--- config.mk ---
export PLATFORM = ihp-sg13g2
export DESIGN_NAME = uart_cmd_parse_unit
export DESIGN_NICKNAME = d
export VERILOG_FILES = /design/src/rtl/uart_cmd_parse_unit.sv
export SDC_FILE = /design/constraint.sdc
export NUM_CORES = 1
export LEC_CHECK = 0
export BUFFER_PORTS_ARGS = -buffer_cell sg13g2_buf_2
export CORE_UTILIZATION = 45
export CTS_CLUSTER_SIZE = 8
export DETAILED_ROUTE_END_ITERATION = 16
export PLACE_DENSITY_LB_ADDON = 0.2
export SLEW_MARGIN = 40
export SYNTH_ARGS = -nofsm -noshare
export SYNTH_HDL_FRONTEND = slang
export SYNTH_SLANG_ARGS = --single-unit
--- constraint.sdc ---
create_clock -name sys_clk -period 3 [get_ports sys_clk]
set_clock_uncertainty 0.2 [all_clocks]
set_input_delay 0.6 -clock sys_clk [delete_from_list [all_inputs] [get_ports sys_clk]]
set_output_delay 0.6 -clock sys_clk [all_outputs]
set_load 0.02 [all_outputs]
--- src/rtl/uart_cmd_parse_unit.sv ---
// uart_cmd_parse_unit
// Parses command frames from a byte stream (UART receiver side), issues a
// single write or read to the downstream register-access unit, and returns
// a response frame through a valid/ready byte transmitter.
//
// Optional feature: define CMD_CHECKSUM_EN to add an XOR checksum byte to
// both received and transmitted frames.
//
// state  | meaning
// -------+---------------------------------------------------------------
// IDLE   | hunting for HEADER, other bytes dropped
// CMD    | expecting command byte (01 write, 02 read)
// ADDR   | expecting address byte
// DATA   | collecting four write-data bytes, MSB first
// CSUM   | expecting checksum byte (only with CMD_CHECKSUM_EN)
// ISSUE  | waiting for downstream not-busy, then one-cycle enable
// WAIT   | waiting for downstream done pulse
// TX     | sending response bytes, one per accepted handshake

module uart_cmd_parse_unit #(
   parameter logic [7:0] HEADER         = 8'hA5,
   parameter int         TIMEOUT_CYCLES = 100000
) (
   input  logic        sys_clk,
   input  logic        reset_n,
   input  logic [7:0]  rx_data_in,
   input  logic        rx_valid_in,
   output logic [7:0]  tx_data_out,
   output logic        tx_valid_out,
   input  logic        tx_ready_in,
   output logic [7:0]  wr_addr_out,
   output logic [31:0] wr_data_out,
   output logic        wr_enable_out,
   input  logic        wr_done_in,
   input  logic        wr_busy_in,
   output logic [7:0]  rd_addr_out,
   output logic        rd_enable_out,
   input  logic [31:0] rd_data_in,
   input  logic        rd_done_in,
   input  logic        rd_busy_in,
   output logic        frame_err_out
);

   localparam int GAP_W = (TIMEOUT_CYCLES > 2) ? $clog2(TIMEOUT_CYCLES) : 1;
   localparam logic [GAP_W-1:0] GAP_RELOAD = GAP_W'(TIMEOUT_CYCLES - 1);

   localparam logic [7:0] CMD_WR = 8'h01;
   localparam logic [7:0] CMD_RD = 8'h02;
   localparam logic [7:0] RSP_WR = 8'h81;
   localparam logic [7:0] RSP_RD = 8'h82;

   typedef enum logic [2:0] {
      ST_IDLE,
      ST_CMD,
      ST_ADDR,
      ST_DATA,
      ST_CSUM,
      ST_ISSUE,
      ST_WAIT,
      ST_TX
   } state_t;

`ifdef CMD_CHECKSUM_EN
   localparam state_t     ST_POST_RX = ST_CSUM;
   localparam logic [2:0] TX_LAST_WR = 3'd3;
   localparam logic [2:0] TX_LAST_RD = 3'd7;
`else
   localparam state_t     ST_POST_RX = ST_ISSUE;
   localparam logic [2:0] TX_LAST_WR = 3'd2;
   localparam logic [2:0] TX_LAST_RD = 3'd6;
`endif

   state_t            state_q;
   state_t            state_nxt;
   logic              err_set;
   logic              is_read_q;
   logic [7:0]        addr_q;
   logic [31:0]       data_q;
   logic [1:0]        byte_cnt_q;
   logic [GAP_W-1:0]  gap_cnt_q;
   logic [2:0]        tx_idx_q;
   logic              frame_err_q;
   logic [7:0]        tx_byte;

   logic              rx_phase;
   logic              timeout;
   logic              issue_go;
   logic              done_hit;
   logic              tx_fire;
   logic              tx_last;

`ifdef CMD_CHECKSUM_EN
   logic [7:0]        csum_q;
   logic [7:0]        rsp_csum;
`endif

   assign rx_phase = (state_q == ST_CMD)  || (state_q == ST_ADDR) ||
                     (state_q == ST_DATA) || (state_q == ST_CSUM);
   // Gap counter reaching zero on a strobe-less cycle is the terminal count.
   assign timeout  = rx_phase && !rx_valid_in && (gap_cnt_q == '0);
   assign issue_go = (state_q == ST_ISSUE) && (is_read_q ? !rd_busy_in : !wr_busy_in);
   assign done_hit = is_read_q ? rd_done_in : wr_done_in;
   assign tx_fire  = (state_q == ST_TX) && tx_ready_in;
   assign tx_last  = (tx_idx_q == (is_read_q ? TX_LAST_RD : TX_LAST_WR));

`ifdef CMD_CHECKSUM_EN
   assign rsp_csum = is_read_q ?
                     (RSP_RD ^ addr_q ^ data_q[31:24] ^ data_q[23:16] ^ data_q[15:8] ^ data_q[7:0]) :
                     (RSP_WR ^ addr_q);
`endif

   // State register.
   always_ff @(posedge sys_clk or negedge reset_n) begin
      if (!reset_n) begin
         state_q <= ST_IDLE;
      end else begin
         state_q <= state_nxt;
      end
   end

   // Next-state decode and discarded-frame detection.
   always_comb begin
      state_nxt = state_q;
      err_set   = 1'b0;
      case (state_q)
         ST_IDLE: begin
            if (rx_valid_in && (rx_data_in == HEADER)) begin
               state_nxt = ST_CMD;
            end
         end
         ST_CMD: begin
            if (timeout) begin
               state_nxt = ST_IDLE;
               err_set   = 1'b1;
            end else if (rx_valid_in) begin
               // A repeated HEADER lands here as an unknown command.
               if ((rx_data_in == CMD_WR) || (rx_data_in == CMD_RD)) begin
                  state_nxt = ST_ADDR;
               end else begin
                  state_nxt = ST_IDLE;
                  err_set   = 1'b1;
               end
            end
         end
         ST_ADDR: begin
            if (timeout) begin
               state_nxt = ST_IDLE;
               err_set   = 1'b1;
            end else if (rx_valid_in) begin
               state_nxt = is_read_q ? ST_POST_RX : ST_DATA;
            end
         end
         ST_DATA: begin
            if (timeout) begin
               state_nxt = ST_IDLE;
               err_set   = 1'b1;
            end else if (rx_valid_in && (byte_cnt_q == 2'd3)) begin
               state_nxt = ST_POST_RX;
            end
         end
         ST_CSUM: begin
`ifdef CMD_CHECKSUM_EN
            if (timeout) begin
               state_nxt = ST_IDLE;
               err_set   = 1'b1;
            end else if (rx_valid_in) begin
               if (rx_data_in == csum_q) begin
                  state_nxt = ST_ISSUE;
               end else begin
                  state_nxt = ST_IDLE;
                  err_set   = 1'b1;
               end
            end
`else
            state_nxt = ST_IDLE;
`endif
         end
         ST_ISSUE: begin
            if (issue_go) begin
               state_nxt = ST_WAIT;
            end
         end
         ST_WAIT: begin
            if (done_hit) begin
               state_nxt = ST_TX;
            end
         end
         ST_TX: begin
            if (tx_fire && tx_last) begin
               state_nxt = ST_IDLE;
            end
         end
         default: state_nxt = ST_IDLE;
      endcase
   end

   // Frame capture, inter-byte gap timer, read-data capture and tx index.
   always_ff @(posedge sys_clk or negedge reset_n) begin
      if (!reset_n) begin
         is_read_q   <= 1'b0;
         addr_q      <= 8'h00;
         data_q      <= 32'h0;
         byte_cnt_q  <= 2'd0;
         gap_cnt_q   <= GAP_RELOAD;
         tx_idx_q    <= 3'd0;
         frame_err_q <= 1'b0;
`ifdef CMD_CHECKSUM_EN
         csum_q      <= 8'h00;
`endif
      end else begin
         frame_err_q <= err_set;

         if (rx_phase && !rx_valid_in) begin
            gap_cnt_q <= gap_cnt_q - 1'b1;
         end else begin
            gap_cnt_q <= GAP_RELOAD;
         end

         case (state_q)
            ST_IDLE: begin
               if (rx_valid_in && (rx_data_in == HEADER)) begin
                  data_q     <= 32'h0;
                  byte_cnt_q <= 2'd0;
               end
            end
            ST_CMD: begin
               if (rx_valid_in) begin
                  is_read_q <= (rx_data_in == CMD_RD);
`ifdef CMD_CHECKSUM_EN
                  csum_q    <= rx_data_in;
`endif
               end
            end
            ST_ADDR: begin
               if (rx_valid_in) begin
                  addr_q <= rx_data_in;
`ifdef CMD_CHECKSUM_EN
                  csum_q <= csum_q ^ rx_data_in;
`endif
               end
            end
            ST_DATA: begin
               if (rx_valid_in) begin
                  data_q     <= {data_q[23:0], rx_data_in};
                  byte_cnt_q <= byte_cnt_q + 2'd1;
`ifdef CMD_CHECKSUM_EN
                  csum_q     <= csum_q ^ rx_data_in;
`endif
               end
            end
            ST_WAIT: begin
               if (done_hit) begin
                  tx_idx_q <= 3'd0;
                  if (is_read_q) begin
                     data_q <= rd_data_in;
                  end
               end
            end
            ST_TX: begin
               if (tx_fire) begin
                  tx_idx_q <= tx_idx_q + 3'd1;
               end
            end
            default: begin
            end
         endcase
      end
   end

   // Response byte selected by position in the outgoing frame.
   always_comb begin
      tx_byte = 8'h00;
      case (tx_idx_q)
         3'd0: tx_byte = HEADER;
         3'd1: tx_byte = is_read_q ? RSP_RD : RSP_WR;
         3'd2: tx_byte = addr_q;
`ifdef CMD_CHECKSUM_EN
         3'd3: tx_byte = is_read_q ? data_q[31:24] : rsp_csum;
`else
         3'd3: tx_byte = data_q[31:24];
`endif
         3'd4: tx_byte = data_q[23:16];
         3'd5: tx_byte = data_q[15:8];
         3'd6: tx_byte = data_q[7:0];
`ifdef CMD_CHECKSUM_EN
         3'd7: tx_byte = rsp_csum;
`endif
         default: tx_byte = 8'h00;
      endcase
   end

   assign tx_valid_out  = (state_q == ST_TX);
   assign tx_data_out   = tx_valid_out ? tx_byte : 8'h00;
   assign wr_addr_out   = addr_q;
   assign wr_data_out   = data_q;
   assign rd_addr_out   = addr_q;
   assign wr_enable_out = issue_go && !is_read_q;
   assign rd_enable_out = issue_go && is_read_q;
   assign frame_err_out = frame_err_q;

endmodule

--- ihp-sg13g2_excerpts/config.mk ---
# Some lines of ihp-sg13g2/config.mk
# The design's config.mk overrides what is set with ?=.
export DONT_USE_CELLS += \
sg13g2_lgcp_1 \
sg13g2_sighold \
sg13g2_slgcp_1 \
sg13g2_dfrbp_2
export CORE_MARGIN ?= 17.5
export PLACE_DENSITY ?= 0.65
export MIN_ROUTING_LAYER    ?= Metal2
export MAX_ROUTING_LAYER    ?= Metal5
--- ihp-sg13g2_excerpts/tech.lef ---
# Some lines of ihp-sg13g2/lef/sg13g2_tech.lef
LAYER Metal2
  TYPE ROUTING ;
  DIRECTION VERTICAL ;
  PITCH 0.48 ;
  WIDTH 0.20 ;
END Metal2
LAYER Metal3
  TYPE ROUTING ;
  DIRECTION HORIZONTAL ;
  PITCH 0.42 ;
  WIDTH 0.20 ;
END Metal3
LAYER Metal4
  TYPE ROUTING ;
  DIRECTION VERTICAL ;
  PITCH 0.48 ;
  WIDTH 0.20 ;
END Metal4
LAYER Metal5
  TYPE ROUTING ;
  DIRECTION HORIZONTAL ;
  PITCH 0.42 ;
  WIDTH 0.20 ;
END Metal5
# Some lines of ihp-sg13g2/lef/sg13g2_stdcell.lef
SITE CoreSite
  CLASS CORE ;
  SIZE 0.48 BY 3.78 ;
END CoreSite
--- ihp-sg13g2_excerpts/setRC.tcl ---
# Some lines of ihp-sg13g2/setRC.tcl
# kohm/um and pF/um, for estimates until the routed wires are extracted.
set_layer_rc -layer Metal2 -resistance 2.53519E-03 -capacitance 1.69121E-04
set_layer_rc -layer Metal3 -resistance 1.54329E-03 -capacitance 1.82832E-04
set_layer_rc -layer Metal4 -resistance 6.31424E-04 -capacitance 1.66454E-04
set_layer_rc -layer Metal5 -resistance 6.84051E-04 -capacitance 8.57431E-05
set_wire_rc -signal -resistance 2.07259E-03 -capacitance 1.73072E-04
set_wire_rc -clock -resistance 2.48603E-03 -capacitance 1.44812E-04
--- ihp-sg13g2_excerpts/cells.lib ---
/* Parts of the Liberty data used for synthesis and timing (excerpt, values as in the source). It
   holds, for a selection of cell families, the type with the most instances after synthesis (run
   1). Some cells of the worst setup path after layout (run 1) are included. Delay tables are given
   for some arcs of that path, cut to the rows and columns near its slews and loads. Further tables
   are examples, with their first few index points only. Everything else is left out. */
/* ihp-sg13g2/lib/sg13g2_stdcell_typ_1p20V_25C.lib */
library (sg13g2_stdcell_typ_1p20V_25C) {
  delay_model : table_lookup;
  capacitive_load_unit (1,pf);
  leakage_power_unit : "1pW";
  time_unit : "1ns";
  voltage_unit : "1V";
  nom_temperature : 25;
  nom_voltage : 1.2;
  operating_conditions (sg13g2_stdcell_typ_1p20V_25C) {
    process : 1;
    temperature : 25;
    voltage : 1.2;
  }
  lu_table_template (TIMING_DELAY_7x7ds1) {
    variable_1 : input_net_transition;
    variable_2 : total_output_net_capacitance;
  }
  power_lut_template (passive_POWER_7x1ds1) {
    variable_1 : input_transition_time;
  }
  cell (sg13g2_a21oi_1) {
    area : 9.072;
    cell_leakage_power : 114.477;
    pin (Y) {
      direction : "output";
      function : "!((A1*A2)+B1)";
      timing () {
        related_pin : "A1";
        timing_sense : negative_unate;
        timing_type : combinational;
        cell_rise (TIMING_DELAY_7x7ds1) {
          index_1 ("0.0186, 0.0966, 0.174");
          index_2 ("0.001, 0.0234, 0.039");
          values ( \
            "0.0469102, 0.178703, 0.268736", \
            "0.0726478, 0.211162, 0.301619", \
            "0.0867366, 0.238452, 0.33006" \
          );
        }
      }
    }
    pin (A1) {
      direction : "input";
      capacitance : 0.00301392;
      rise_capacitance : 0.00298592;
      fall_capacitance : 0.00304192;
    }
    pin (A2) {
      direction : "input";
      capacitance : 0.00304949;
      rise_capacitance : 0.00309582;
      fall_capacitance : 0.00300316;
    }
    pin (B1) {
      direction : "input";
      capacitance : 0.00287829;
      rise_capacitance : 0.0029488;
      fall_capacitance : 0.00280779;
    }
  }
  cell (sg13g2_buf_1) {
    area : 7.2576;
    cell_leakage_power : 110.317;
    pin (X) {
      direction : "output";
      function : "A";
      timing () {
        related_pin : "A";
        timing_sense : positive_unate;
        timing_type : combinational;
        cell_fall (TIMING_DELAY_7x7ds1) {
          index_1 ("0.0186, 0.0966, 0.174");
          index_2 ("0.001, 0.0234, 0.039, 0.0648");
          values ( \
            "0.0526983, 0.107891, 0.142774, 0.200168", \
            "0.0854813, 0.142136, 0.177085, 0.234525", \
            "0.105421, 0.163464, 0.198522, 0.256115" \
          );
        }
      }
    }
    pin (A) {
      direction : "input";
      capacitance : 0.00226339;
      rise_capacitance : 0.00229273;
      fall_capacitance : 0.00223405;
    }
  }
  cell (sg13g2_buf_2) {
    area : 9.072;
    pin (X) {
      direction : "output";
      function : "A";
      timing () {
        related_pin : "A";
        timing_sense : positive_unate;
        timing_type : combinational;
        cell_rise (TIMING_DELAY_7x7ds1) {
          index_1 ("0.0966, 0.174, 0.3294");
          index_2 ("0.001, 0.0468");
          values ( \
            "0.0935084, 0.164723", \
            "0.117733, 0.190429", \
            "0.152792, 0.229717" \
          );
        }
      }
    }
    pin (A) {
      direction : "input";
      capacitance : 0.00261926;
      rise_capacitance : 0.002663;
      fall_capacitance : 0.00257552;
    }
  }
  cell (sg13g2_dfrbpq_1) {
    area : 48.9888;
    cell_leakage_power : 510.516;
    pin (Q) {
      direction : "output";
      function : "IQ";
      timing () {
        related_pin : "CLK";
        timing_sense : non_unate;
        timing_type : rising_edge;
        cell_fall (TIMING_DELAY_7x7ds1) {
          index_1 ("0.0186, 0.0966, 0.174");
          index_2 ("0.001, 0.0234");
          values ( \
            "0.154285, 0.209118", \
            "0.191894, 0.246853", \
            "0.217177, 0.272107" \
          );
        }
      }
    }
    pin (CLK) {
      direction : "input";
      capacitance : 0.00276968;
      rise_capacitance : 0.00296935;
      fall_capacitance : 0.00253673;
      internal_power () {
        rise_power (passive_POWER_7x1ds1) {
          index_1 ("0.0186, 0.0966");
          values ( \
            "0.0110468, 0.0106605" \
          );
        }
      }
    }
    pin (D) {
      direction : "input";
      capacitance : 0.00141962;
      rise_capacitance : 0.00140953;
      fall_capacitance : 0.00142972;
    }
    pin (RESET_B) {
      direction : "input";
      capacitance : 0.00508666;
      rise_capacitance : 0.00509659;
      fall_capacitance : 0.00507838;
    }
    ff (IQ,IQN) {
      clear : "RESET_B'";
      clocked_on : "CLK";
      next_state : "D";
    }
  }
  cell (sg13g2_nor2_1) {
    area : 7.2576;
    cell_leakage_power : 82.9235;
    pin (Y) {
      direction : "output";
      function : "!(A+B)";
    }
    pin (A) {
      direction : "input";
      capacitance : 0.00304068;
      rise_capacitance : 0.00301218;
      fall_capacitance : 0.00306918;
    }
    pin (B) {
      direction : "input";
      capacitance : 0.00291906;
      rise_capacitance : 0.00299277;
      fall_capacitance : 0.00284534;
    }
  }
  cell (sg13g2_nor2b_1) {
    area : 9.072;
    pin (Y) {
      direction : "output";
      function : "!(A+!B_N)";
      timing () {
        related_pin : "A";
        timing_sense : negative_unate;
        timing_type : combinational;
        cell_rise (TIMING_DELAY_7x7ds1) {
          index_1 ("0.0966, 0.174");
          index_2 ("0.0234, 0.039, 0.0648");
          values ( \
            "0.20336, 0.293643, 0.442558", \
            "0.236802, 0.328509, 0.477004" \
          );
        }
      }
    }
    pin (A) {
      direction : "input";
      capacitance : 0.00292348;
      rise_capacitance : 0.00299738;
      fall_capacitance : 0.00284958;
    }
    pin (B_N) {
      direction : "input";
      capacitance : 0.00226593;
      rise_capacitance : 0.00229613;
      fall_capacitance : 0.00223574;
    }
  }
  cell (sg13g2_or2_1) {
    area : 9.072;
    pin (X) {
      direction : "output";
      function : "(A+B)";
      timing () {
        related_pin : "B";
        timing_sense : positive_unate;
        timing_type : combinational;
        cell_fall (TIMING_DELAY_7x7ds1) {
          index_1 ("0.0186, 0.0966, 0.174");
          index_2 ("0.001, 0.0234, 0.039");
          values ( \
            "0.0860163, 0.150795, 0.186651", \
            "0.117977, 0.183621, 0.219802", \
            "0.140645, 0.207804, 0.244218" \
          );
        }
      }
    }
    pin (A) {
      direction : "input";
      capacitance : 0.00246875;
      rise_capacitance : 0.0024593;
      fall_capacitance : 0.00247819;
    }
    pin (B) {
      direction : "input";
      capacitance : 0.00229712;
      rise_capacitance : 0.00234896;
      fall_capacitance : 0.00224527;
    }
  }
}
# Yosys cells after proc, flatten, opt, wreduce, memory -nomap -nowiden
# Index checks and enable logic that the tools add are counted.
# totals
rom_bits	0
out_inout_bits	60
ff_bits	67
latch_bits	0
ram_bits	0
in_bits	48
elab_cells	105
memories	0
# op_classes
magnitude_cmp	0
div_mod_pow	0
n_eq_ne	28
n_bitwise	0
add_sub_neg	3
shifts	0
n_mux	36
n_mul	0
n_reduce_logical	30
# ops
operator	count
2-to-1 mux 32 bit	4
case mux 32 bit (3 select lines)	1
case mux 8 bit (7 select lines)	1
2-to-1 mux 3 bit	14
case mux 3 bit (8 select lines)	1
equality test 3 bit (second input constant)	7
logical NOT 17 bit	1
2-to-1 mux 17 bit	1
subtractor 17 x 1 -> 17 bit (second input constant)	1
equality test 3 x 2 -> 1 bit (second input constant)	4
inequality test 2 bit (second input constant)	5
logical AND 1 bit	9
equality test 8 x 1 -> 1 bit (second input constant)	1
equality test 8 x 2 -> 1 bit (second input constant)	1
equality test 8 bit (second input constant)	1
2-to-1 mux 2 bit	4
2-to-1 mux 8 bit	1
AND reduction 7 bit	1
equality test 3 x 1 -> 1 bit (second input constant)	2
logical NOT 3 bit	2
2-to-1 mux 1 bit	6
inequality test 3 bit (second input constant)	2
case mux 3 bit (2 select lines)	1
AND reduction 3 bit	2
other kinds (15)	24

# Longest topological paths before layout
# Gate-level depths: netlist (run 1).
# logic_depth
ltp_word	8
mapped_depth	8
depth_no_buf	5

# Least setup slack after synthesis (run 1)
# No wires, ideal clock.
# synth_path
kind	register -> output
from	reg tx_idx_q[2]
to	out tx_data_out[0]
stages_incl_launch_ff	7
arrival_ns	0.926
path_slack_ns	1.274
n_path_buf	2
path_cell_list	dfrbpq_1 > buf_1 > buf_1 > a21oi_1 > o21ai_1 > a21oi_1 > nor2_1
# synth_between
elab_chain_len	3
word_cells_on_any_way	9
cone_classes	6 x eq/ne; 2 x mux; 1 x reduce/logical
# synth_lines
element	line	text
start: declaration	81	logic [2:0] tx_idx_q;
start signal: assignment	261	tx_idx_q <= tx_idx_q + 3'd1;
equality test 3 bit, or another cell as far along	273	case (tx_idx_q)
case mux 8 bit (7 select lines) *	273	
2-to-1 mux 8 bit *	293	assign tx_data_out = tx_valid_out ? tx_byte : 8'h00;
end: declaration	28	output logic [7:0] tx_data_out,
# Mark *: on every way between the ends. The rest lies on a longest branch, timed or not.

# Worst setup path after layout (run 1)
# layout_path
from	reg tx_idx_q[1]
to	out tx_data_out[7]
# The elaborated chain is that of the path after synthesis.

# The excerpt's cells in the synthesized netlist (run 1)
# synth_cell_usage
cell_type	count	area_um2
nor2_1	68	493.5
dfrbpq_1	67	3282.2
a21oi_1	53	480.8
buf_1	32	232.2
nor2b_1	14	127.0
buf_2	9	81.6
or2_1	7	63.5
other types (22)	195	2099.4
all cells	445	6860.4

# Worst setup path after layout (run 1), arc by arc
# Loads are pin plus wire capacitance. Wire resistance can move a delay away from a plain table lookup.
# layout_path_start
kind	register -> output
launch_clock_arrival_ns	0.3234
# layout_arcs
cell_type	pins	edge_in_out	wire_delay_in_ns	in_slew_ns	fanout	load_pF	cell_delay_ns
dfrbpq_1	CLK -> Q	rise -> fall	0.0000	0.0303	5	0.0203	0.2069
buf_1	A -> X	fall -> fall	0.0003	0.0699	7	0.0355	0.1573
nor2b_1	A -> Y	fall -> rise	0.0001	0.1154	8	0.0439	0.3298
a22oi_1	A2 -> Y	rise -> fall	0.0005	0.3701	1	0.0035	0.1498
or2_1	B -> X	fall -> fall	0.0000	0.0900	1	0.0040	0.1239
a21oi_1	A1 -> Y	fall -> rise	0.0000	0.0313	1	0.0135	0.1251
buf_2	A -> X	rise -> rise	0.0003	0.1798	1	0.0241	0.1556
# layout_capture
arrival_ns	1.5735
required_time_ns	2.2000
path_slack_ns	0.6265

==> flow_results.org, run 1 <==
** Cells and area
- Summing all multi-input logic gate instances after layout gives 0.00318 mm2.
- The filler cells instantiated in the layout total 881.
- The repair_antennas step left the layout with diodes totalling 0.
- Area taken by flip-flops and latches :: 0.00328 mm2
- Relative to the synthesized area, the layout overhead comes to 21.0%.
- In the final layout, the share of cells above drive strength 1 is 21.3%.
- The finished layout holds 588 standard cells, fillers aside.
- Final Net Count :: 625

** Clock tree
- Clock root buffer master :: buf_4
- Maximum buffer depth of the clock tree :: 2
- Clock tree synthesis inserted a total of 17 buffers.
- Number of setup buffers added after CTS :: 0
- Later-pin clock latency in the skew report :: 0.33 ns
- Clock tree from TritonCTS :: done
- After clock tree synthesis, the clock-pin slew on the worst setup and hold paths is 0.03 ns.
- Deepest level of the CTS H-tree :: 4
- Sink count of the clock tree :: 67
- CTS Hold Bufs :: 0
- Gates resized, CTS repair :: 0

** Routing
- The routed layout has 3639 vias.
- Drt drc :: 0
- After detailed routing, the Metal4 layer carries 669 um of wire.
- Drt first pass iters :: 4
- After detailed routing, the wire length on Metal2 is 8190 um.
- After detailed routing, the average wire length per cell comes to 28.1 um.
- After detailed routing, the number of vias per cell comes to 6.19.
- After the first detailed-routing iteration, the DRC count stood at 193.
- Summed over all layers, the routed wires come to 16500 um.
- Detailed routing placed a total of 7640 um of wire on Metal3.
- ANT nets after route :: 0

** Power and ir drop
- Share of total power in combinational logic :: 27.5%
- Per report_power, the sequential group accounts for 53.0% of the total.
- Fraction of power spent switching nets :: 29.6%
- Summed over all nets, the switching power comes to 1.02 mW.
- Overall power :: 3.45 mW
- The worst-case IR drop observed on VDD is 6790 uV.
- For this design the static power due to leakage is 443 nW.
- Total power density per cell area :: 416 mW/mm2
- The clock network is responsible for 19.5% of the overall power.
- Pint :: 2.43 mW

** Global route
- In the global route stage, overall resource usage came out at 8.90%.
- Entering global routing, the biggest net connects 17 pins.
- Antenna violations before repair :: 0
- Via count of the first global-routing pass :: 3721
- Total congestion overflow :: 0
- Global-route wire length before repair :: 25700 um

** Synth
- Synthesis produced 445 cells.
- Number of nets in the synthesized netlist :: 493
- Fraction of the yosys area taken by sequential cells :: 47.8%
- In this run, synthesis produced a sequential element count of 67.
- Number of different library cells in the post-synthesis netlist :: 29
- YS warnings :: 1
- Syn_area_per_cell :: 15.4 um2
- In this run the cell area of the synthesized design comes to 0.00686 mm2.

** Placement
- Once detailed placement completed, the half-perimeter wirelength came to 13300 um.
- Cell count after placement :: 558
- Number of port buffers :: 107
- Pre-CTS worst setup slack :: 0.809 ns
- Routability congestion estimate from global placement :: 0.575

** Worst setup path
- The slowest stage of the critical path belongs to the cell nor2b_1.
- Number of buffer and inverter instances along the worst setup path :: 2
- Crit-path max cell delay :: 0.33 ns
- The worst setup path is of the reg2out kind.
- Worst path arrival time :: 1.57 ns
- Among cell families on the critical path, the largest total delay comes from simple AND/OR/NAND/NOR gates.
- The worst setup path is captured at a primary output.
- Largest fanout on the critical path :: 8
- The signal on the critical path passes through buf_1 -> nor2b_1 -> a22oi_1 -> or2_1 -> a21oi_1 -> buf_2.
- Worst path required time :: 2.20 ns
- In this run the register-to-register setup slack is 1.01 ns.
- The worst setup path is launched from a flip-flop.

** STA
- RSZ-0062 raised after global routing :: false
- The final max-slew violation count came to 0.
- Setup violations remaining at the end of the flow were counted as 0.
- Static timing analysis puts the maximum clock frequency at 421 MHz.
- Number of failing hold endpoints at the final stage :: 0
- At the pin with the least slew margin, the transition time is 0.420 ns.
- The worst path uses 79.1% of the clock period.
- Total Neg Setup Slack :: 0 ns
- Number of max-fanout violations in the final report :: 1
- Final setup margin :: 0.626 ns
- Hold is met by 0.123 ns.
- In this run the tightest slew margin relative to its limit is 83.3%.
- Min Tclk post-route :: 2.37 ns

** Floorplan
- Well tap count :: 0
- Die width :: 158 um
- The floorplan has 32 rows.
- Die H :: 158 um
- Starting utilization of the core area :: 46.2%
- # IOs :: 108
- Die area :: 0.0251 mm2
- Core Region :: 0.0149 mm2

** Min path
- The tightest min-delay check is of the reg2reg type.

** Job
- Number of violations of the max-capacitance limit :: 0

** Outcome
- The final reports fail on fanout limit.
- The run finished, with violations left.
[final timing paths]
kind / end / cells after the start / from
min in group asynchronous: state_q[1] / 1 / reset_n
max in group asynchronous: wr_data_out[28] / 4 / reset_n
hold / removal: byte_cnt_q[1] / 1 / byte_cnt_q[1]
setup reg to reg: wr_data_out[28] / 8 / state_q[1]
setup / recovery: tx_data_out[7] / 6 / tx_idx_q[1]
hold reg to reg: byte_cnt_q[1] / 1 / byte_cnt_q[1]
[cells in the final DEF, fill, tap and decap left out, drive strengths merged]
master  Yosys  routed
or3         2       2
dfrbpq     67      67
nand2b     14      14
or2         7       7
nand4       4       4
inv        12      25
and4        3       3
xor2        8       8
nor2       68      68
a21o        1       1
nand3b      4       4
nand3       8       8
nand2      25      25
and3        1       1
o21ai      23      23
a22oi      45      45
nor4        4       4
nor2b      14      14
xnor2       8       8
buf        42     172
or4         1       1
a221oi      3       3
a21oi      53      53
and2        1       1
mux2       16      16
nor3       11      11
[power by group through the flow]
stage | registers [mW] | logic [mW] | clock network [mW]
after floorplan | 1.89 | 0.464 | 0
after global placement | 1.85 | 0.945 | 0
after detailed placement | 1.85 | 0.953 | 0
after CTS | 1.84 | 0.956 | 0.683
after global routing | 1.87 | 1.03 | 0.719
final | 1.83 | 0.950 | 0.672
[sequential cells by signal, indices dropped and copies added, names as in the netlist]
name and count:
wr_data_out 32, gap_cnt_q 17, rd_addr_out 8, state_q 3, tx_idx_q 3, byte_cnt_q 2
frame_err_out 1, is_read_q 1
[Yosys cell counts]
library cell | count | share of area [%]
nor2_1 | 68 | 7.2
dfrbpq_1 | 67 | 48
a21oi_1 | 53 | 7.0
a22oi_1 | 45 | 7.1
buf_1 | 32 | 3.4
nand2_1 | 25 | 2.6
o21ai_1 | 23 | 3.0
mux2_1 | 16 | 4.2
nand2b_1 | 14 | 1.9
nor2b_1 | 14 | 1.9
inv_1 | 12 | 0.95
nor3_1 | 11 | 1.5
buf_2 | 9 | 1.2
nand3_1 | 8 | 1.1
xnor2_1 | 8 | 1.7
xor2_1 | 8 | 1.7
or2_1 | 7 | 0.93
nand3b_1 | 4 | 0.74
nand4_1 | 4 | 0.63
a221oi_1 | 3 | 0.63
and4_1 | 3 | 0.63
nor4_1 | 3 | 0.48
or3_1 | 2 | 0.37
a21o_1 | 1 | 0.19
and2_1 | 1 | 0.13
and3_1 | 1 | 0.19
buf_8 | 1 | 0.34
nor4_2 | 1 | 0.32
or4_1 | 1 | 0.21
[metal layers]
layer	vias up	GRT usage, %	part of all wire (%)
Metal5	-	0	0
Metal2	1650	21.8	50
Metal3	104	14.5	46
Metal1	1885	-	-
Metal4	0	0.0716	4.1
[worst reg2reg max path: cells and delay by family, from the launching register on]
family	cells	stage delay, ns
DFF	1	0.18
buffers and inverters	5	0.93
and+or+nand+nor	1	0.36
AOI/OAI and AO/OA	2	0.20
[cell type report]
cell class	count	share of cell area, %
clock buffer	17	4.72
sequential	67	39.5
multi-input combinational	324	38.2
timing repair buffer	155	15.9
clock inverter	13	0.852
inverter	12	0.786
[cells by family after synthesis]
logic type,synth area share (%)
XOR/XNOR,3.39
multiplexers,4.23
AO/OA/AOI/OAI,18.0
buffers and inverters,5.87
flip-flops,47.8
AND/OR/NAND/NOR,20.7
[stage by stage]
step	util, %	cell area [um2]
floorplan	-	6860
CTS	55.9	8310
finish	55.9	8310
global route	55.9	8310
detailed placement	52.8	7840
global placement	52.8	7840
Power figures use the tool's default switching activity.
==> run 2, diff against run 1 <==
--- a/config.mk
+++ b/config.mk
@@ -5,6 +5,7 @@
 export SDC_FILE = /design/constraint.sdc
 export NUM_CORES = 1
 export LEC_CHECK = 0
+export ABC_AREA = 1
 export BUFFER_PORTS_ARGS = -buffer_cell sg13g2_buf_2
 export CORE_UTILIZATION = 45
 export CTS_CLUSTER_SIZE = 8
==> constraint.sdc (replaced) <==
create_clock -name sys_clk -period 2.18 [get_ports sys_clk]
set_clock_uncertainty 0.2 [all_clocks]
set_input_delay 0.436 -clock sys_clk [delete_from_list [all_inputs] [get_ports sys_clk]]
set_output_delay 0.436 -clock sys_clk [all_outputs]
set_load 0.02 [all_outputs]
==> flow_results.org, run 2 <==
** Worst setup path
- The signal on the critical path passes through inv_1 -> nor2_1 -> inv_1 -> nor2_2 -> a21o_1 -> a221oi_1 -> a21oi_1 -> buf_2.
- Along the worst path, the maximum fanout reaches 8.
- The worst setup path is launched from a flip-flop.
- Critical path class :: reg2out
- In this design, the stage delay of the slowest critical-path cell is 0.23 ns.
- Worst path required time :: 1.54 ns
- The cell that appears most often on the critical path is inv_1.
- STA classifies the critical path endpoint as a primary output.
- Together, buffers and inverters on the worst path number 3.
- Broken down by cell family, the worst path's largest delay share belongs to compound AO/OA/AOI/OAI gates.
- Worst path arrival time :: 1.40 ns
- The largest individual stage delay along the critical path comes from the cell dfrbpq_1.

** Cells and area
- Area growth from synthesis to final layout :: 26.6%
- In the final layout, the share of cells above drive strength 1 is 23.9%.
- 0 antenna diodes ended up in the layout.
- The register with the most flip-flops in the layout has 32 of them.
- Final Net Count :: 635
- Most frequent cells in the layout :: buf_2 (111), nand2_1 (70), dfrbpq_1 (63)
- The library cell used most frequently in the layout, excluding fill and tap cells, is buf_2.

** Global route
- Pin count of the biggest net entering global routing :: 17
- Global routing used 9.05% of the available tracks.
- The first global-routing pass estimated 24100 um of wire.
- The number of antenna violations at the first check in global routing was 0.
- The total overflow left after global routing is 0.
- The number of global-route vias before repair was 3603.

** Floorplan
- For this floorplan the total number of well-tap instances is 0.
- The die covers 0.0237 mm2.
- The floorplan step set the die width to 154 um.
- The total area inside the core boundary comes to 0.0139 mm2.
- After floorplanning, the core was divided into 31 placement rows.
- Measured along the y axis, the die boundary spans 154 um.
- The initial utilization of the core area, before any placement, comes to 45.8%.
- 108 I/O pins were placed.

** Min path
- In this run the worst hold path is classified as reg2reg.

** Routing
- Summed over all nets, wire length on Metal3 after detailed routing comes to 7380 um.
- In the final routing, the length of wire on Metal2 measures 7910 um.
- ANT nets after route :: 0
- Drt drc :: 0
- Final wirelength :: 15700 um
- After detailed routing, the average wire length per cell comes to 26.2 um.
- First-iteration detailed-routing DRC count :: 195
- Per-cell via count in the routed design :: 6.11
- For this run, the detailed router's first-pass iteration total came to 4.
- The routed design uses 358 um of Metal4 wire.
- The routed layout has 3652 vias.

** Synth
- Area share of the largest cell type after synthesis :: 51.6%
- Number of synthesized register bits :: 67
- Number of nets in the synthesized netlist :: 477
- Of the post-synthesis cell area, the part taken by muxes is 0.856%.
- For this run, the leading register cell type out of synthesis is dfrbpq_1.
- Of the total synthesized cell area, the portion taken by XOR and XNOR cells is 0.228%.
- Sequential cells were found to cover 51.6% of the synthesized design area.
- Most area-consuming cells after synthesis :: dfrbpq_1 (52%), nand2_1 (8.0%), a22oi_1 (7.3%)
- Most used standard cells in the synthesized netlist :: nand2_1 (70), dfrbpq_1 (67), o21ai_1 (48)
- Dominant combinational cell family by area after synthesis :: compound AO/OA/AOI/OAI gates
- YS warnings :: 1
- The netlist uses 23 different library cells.
- Cell count after synthesis :: 429
- The largest total area in the synthesized netlist belongs to dfrbpq_1.
- Compound-gate portion of the synthesized area :: 20.2%
- In this run the mean area of a mapped cell was 14.8 um2.
- Most frequent cell after synthesis :: nand2_1
- Netlist area before placement :: 0.00636 mm2
- Simple-Gate Fraction of Synth Area :: 20.2%

** Clock tree
- CTS clk-pin slew, worst paths :: 0.03 ns
- Later-pin clock latency in the skew report :: 0.34 ns
- Sink count of the clock tree :: 67
- TritonCTS built the clock tree.
- The H-tree was split into 4 levels.
- Counting along the longest clock path gives a buffer depth of 2.
- Buffers inserted to repair hold after CTS numbered 0.
- Cts bufs inserted :: 17
- In this run the clock root is driven by a buf_4.

** Power and ir drop
- IR drop worst, VDD :: 4230 uV
- The analysis attributes to cell leakage a power of 404 nW.
- In this run the power density over the cells is 429 mW/mm2.

** STA
- The final max-slew violation count was 0.
- Across all setup checks in the final design, the least slack found is 0.142 ns.
- Number of max-fanout violations in the final report :: 1
- The final critical path takes up 93.5% of the cycle.
- Highest attainable clock frequency :: 491 MHz
- Setup repair after global routing could not meet its margin everywhere.
- In the final timing run, aggregate negative setup slack is 0 ns.
- For the finished layout, the period the worst path requires is 2.04 ns.
- Rel. slew slack :: 88.4%
- Number of failing hold endpoints at the final stage :: 0
- Hold slack :: 0.0667 ns
- Slew of the pin with the lowest slew margin :: 0.292 ns
- Setup violations remaining at the end of the flow were counted as 0.

** Job
- Number of violations of the max-capacitance limit :: 0

** Outcome
- Violated checks :: fanout limit
- Run status :: finished, violations left

** Placement
- Routability congestion estimate from global placement :: 0.559
- Pre-CTS worst setup slack :: 0.189 ns
- Number of port buffers :: 107
- Detailed placer's ending HPWL :: 12300 um
==> run 2: changes by cell type in the layout (fill, tap and decap cells not counted), moves of 9 or more <==
cell / change
nand2b_1: -9
a21oi_1: -22
o21ai_1: +25
nand2_1: +45
inv_1: +32
nor2_1: -39
mux2_1: -13
==> run 2: timing repair <==
item                       in CTS  in global routing
setup buffers                   0                 14
pin swaps                       0                  9
resized for setup               2                 11
gates cloned                    0                  0
setup endpoints to repair       4                 11
==> run 2: metal layers <==
layer | vias up | track usage (%) | share of wire, %
Metal1 | 1852 | - | -
Metal5 | - | 0.0898 | 0.28
Metal2 | 1722 | 22.0 | 50
Metal3 | 74 | 14.9 | 47
Metal4 | 4 | 0.0386 | 2.3
==> run 2: kinds of logic after synthesis <==
group           Yosys count
mux                       3
buf+inv                  71
xor+xnor                  1
simple gates            158
compound gates          129
flops                    67
==> run 2: area by class of cell <==
class                   count  area [um2]
fillers                   783        5840
flip-flops and latches     67        3290
multi-input cells         291        2650
repair buffers            165        1400
clock buffers              17         392
inverters                  45         247
clock inverters            13        70.8
==> run 2: path summary, 6_finish.rpt <==
| path | start | endpoint | slack [ns] | cells after the start |
|---|---|---|---|---|
| min in group asynchronous | reset_n | frame_err_out | 0.14 | 1 |
| max in group asynchronous | reset_n | wr_data_out[11] | 1.12 | 3 |
| setup / recovery | tx_idx_q[1] | tx_data_out[0] | 0.14 | 8 |
| setup reg to reg | gap_cnt_q[0] | gap_cnt_q[16] | 0.16 | 15 |
| hold / removal | gap_cnt_q[0] | gap_cnt_q[0] | 0.07 | 1 |
| hold reg to reg | gap_cnt_q[0] | gap_cnt_q[0] | 0.07 | 1 |
==> run 2: per-stage QoR <==
step	util, %	power [mW]	instance area [um2]	instances
2_1_floorplan	-	2.27	6360	429
3_3_place_gp	53.6	2.52	7450	553
3_5_place_dp	53.7	2.53	7450	554
4_1_cts	57.0	3.46	7920	584
5_1_grt	57.9	3.60	8050	598
6_report	57.9	3.46	8050	598
==> run 2: report_power, final <==
group          internal [mW]  switching, mW
clock network          0.571          0.366
logic                  0.212          0.394
registers               1.83         0.0855
total                   2.61          0.846
==> run 3, diff against run 2 <==
--- a/config.mk
+++ b/config.mk
@@ -5,11 +5,11 @@
 export SDC_FILE = /design/constraint.sdc
 export NUM_CORES = 1
 export LEC_CHECK = 0
-export ABC_AREA = 1
 export BUFFER_PORTS_ARGS = -buffer_cell sg13g2_buf_2
 export CORE_UTILIZATION = 45
 export CTS_CLUSTER_SIZE = 8
 export DETAILED_ROUTE_END_ITERATION = 16
+export GPL_TIMING_DRIVEN = 0
 export PLACE_DENSITY_LB_ADDON = 0.2
 export SLEW_MARGIN = 40
 export SYNTH_ARGS = -nofsm -noshare
==> constraint.sdc (replaced) <==
create_clock -name sys_clk -period 2.18 [get_ports sys_clk]
set_clock_uncertainty 0.2 [all_clocks]
set_input_delay 0.109 -clock sys_clk [delete_from_list [all_inputs] [get_ports sys_clk]]
set_output_delay 0.109 -clock sys_clk [all_outputs]
set_load 0.02 [all_outputs]
==> flow_results.org, run 3 (synthesis results as in run 1) <==
** Cells and area
- Area taken by flip-flops and latches :: 0.00328 mm2
- The finished layout holds 667 standard cells, fillers aside.
- Total non-filler cell area in the finished layout :: 0.00932 mm2
- In the final layout, the multi-input gates occupy 0.00318 mm2.
- # fillers :: 785
- Commonest non-fill, non-tap cell in the layout :: buf_2
- Final Net Count :: 704
- Area growth from synthesis to final layout :: 35.8%
- In the layout the commonest cells are buf_2 (116), buf_1 (72), nor2_1 (68).
- 0 antenna diodes ended up in the layout.
- Max FFs per register :: 32
- The post-route netlist has 20.2% of its cells at a drive strength greater than 1.

** Clock tree
- Maximum buffer depth of the clock tree :: 2
- TritonCTS built the clock tree.
- Clock root buffer master :: buf_4
- The H-tree generated during clock tree synthesis spans 4 levels.
- After clock tree synthesis, the clock-pin slew on the worst setup and hold paths is 0.03 ns.
- Buffers added to address setup during post-CTS repair amount to 0.
- Buffers inserted during clock tree synthesis total 17.
- The tree built by TritonCTS fans out to 67 sinks.
- Later-pin clock latency in the skew report :: 0.34 ns
- Once the clock tree was built, the resizer swapped 0 gates to a different size.
- CTS Hold Bufs :: 45

** Routing
- Drt first pass iters :: 4
- In this run the remaining antenna-violating nets after routing total 0.
- In this run, the number of DRC markers left after iteration 0 of detailed routing was 326.
- For this block, the via count after detailed routing is 4165.
- Final wirelength :: 18900 um
- For this run, design rule violations remaining after detail routing come to 0.
- Per-cell via count in the routed design :: 6.24
- After detailed routing, the average wire length per cell comes to 28.3 um.

** Worst setup path
- For the worst setup path, the data arrival time is 2.03 ns.
- Data on the critical path is required at its endpoint by 2.20 ns.
- In this run the worst path has a maximum fanout of 8.
- The worst setup path is launched from a flip-flop.
- Minimum setup slack among reg-to-reg paths :: 0.17 ns
- Depth of the worst register-to-register path :: 9
- Critical Path End Type :: flip-flop
- Critical path class :: reg2reg
- In this run the critical register-to-register path is launched from state_q[1].
- The most critical setup path has its startpoint at state_q[1].
- Reg-to-reg critical path endpoint :: wr_data_out[4]
- Timing endpoint of the critical path :: wr_data_out[4]

** Floorplan
- The floorplan step set the die height to 158 um.
- Well tap count :: 0
- Die area :: 0.0251 mm2
- In this run the core area contains 32 standard-cell rows.
- Starting utilization of the core area :: 46.2%
- Die width :: 158 um
- In this run the standard cell core region covers 0.0149 mm2.
- 108 I/O pins were placed.

** STA
- Final setup margin :: 0.168 ns
- Number of setup violations in the final report :: 0
- Rel. slew slack :: 84.9%
- Timing would allow up to 497 MHz.
- The total count of hold-check failures in the final report was 0.
- The final max-slew violation count is 0.
- Setup repair after global routing left no endpoint under its margin.
- Min Tclk post-route :: 2.01 ns
- Total Neg Setup Slack :: 0 ns
- The number of max-fanout violations in the final report came to 1.
- Share of the clock period used by the worst path after layout :: 92.3%
- At the pin with the least slew margin, the transition time is 0.378 ns.

** Power and ir drop
- Leak pwr :: 408 nW
- Total power density per cell area :: 526 mW/mm2
- IR analysis of the VDD net gives a maximum drop of 10100 uV.

** Global route
- Antenna violations before repair :: 0
- Entering global routing, the biggest net connects 17 pins.
- For this run the aggregate overflow at the end of global routing stands at 0.
- The number of global-route vias before repair was 4161.
- Global-route wire length before repair :: 29100 um
- Global-route usage over all layers :: 10.1%

** Outcome
- Run status :: finished, violations left
- Violated checks :: fanout limit

** Placement
- Detailed placer's ending HPWL :: 14300 um
- Routability congestion estimate from global placement :: 0.585
- After detailed placement, the total cell area comes to 0.00812 mm2.
- After detailed placement, the design holds a cell count of 592.
- Number of port buffers :: 107
- Prior to clock tree synthesis, the placed netlist has a worst setup slack of 0.248 ns.

** Min path
- Class of the tightest hold or removal check :: in2reg
- Worst min-delay path startpoint :: wr_busy_in

** Job
- Number of violations of the max-capacitance limit :: 0
==> run 3: cell count changes in the layout (fill, tap and decap cells not counted), sizes merged, moves of 8 or more <==
cell         before  now
o21ai            48   23
buf             182  206
inv              58   25
nor2             34   68
nand2            71   25
mux2              3   16
nand2b            5   14
a21oi            31   53
xor2              0    8
dlygate4sd3       0   45
==> run 3: through the flow <==
stage          total power, mW  hold slack (ns)  utilization, %
3_5_place_dp              3.92            0.117            54.7
5_1_grt                   5.14           0.0345            62.7
6_report                  4.90           0.0374            62.7
4_1_cts                   4.91           0.0128            62.7
2_1_floorplan             3.24          0.00601               -
3_3_place_gp              3.86            0.110            52.7
==> run 3: metal layers <==
layer | track usage (%) | part of all wire [%] | wire length [um]
Metal2 | 25.5 | 50 | 9390
Metal3 | 15.9 | 45 | 8530
Metal4 | 0.268 | 5.1 | 967
Metal5 | 0 | 0 | 0
==> run 3: power breakdown <==
| group | internal [mW] | total [mW] | switching, mW |
|---|---|---|---|
| registers | 2.21 | 2.52 | 0.308 |
| logic | 0.646 | 1.45 | 0.800 |
| clock network | 0.571 | 0.939 | 0.368 |
==> run 3: how the worst min path moves through the flow <==
| stage | to | slack (ns) | cells past startpoint |
|---|---|---|---|
| floorplan | byte_cnt_q[0] | 0.006 | 0 |
| global placement | byte_cnt_q[1] | 0.11 | 1 |
| detailed placement | gap_cnt_q[9] | 0.12 | 2 |
| CTS | state_q[0] | 0.01 | 6 |
| global route | wr_data_out[8] | 0.03 | 7 |
| finish | state_q[0] | 0.04 | 6 |
==> run 3: layout make-up <==
cell class	instances	area share, %
plain buffers	42	3.62
clock inverters	13	0.759
flip-flops and latches	67	35.2
inverters	12	0.701
multi-input cells	324	34.1
repair buffers	192	21.4
clock buffers	17	4.20
==> run 3: critical path, stage by stage (launching register included) <==
cell	delay, ns
dfrbpq_1	0.18
buf_2	0.08
buf_1	0.16
inv_1	0.15
nor2_1	0.23
buf_1	0.15
buf_1	0.17
a22oi_1	0.11
dlygate4sd3_1	0.39
a21oi_1	0.07
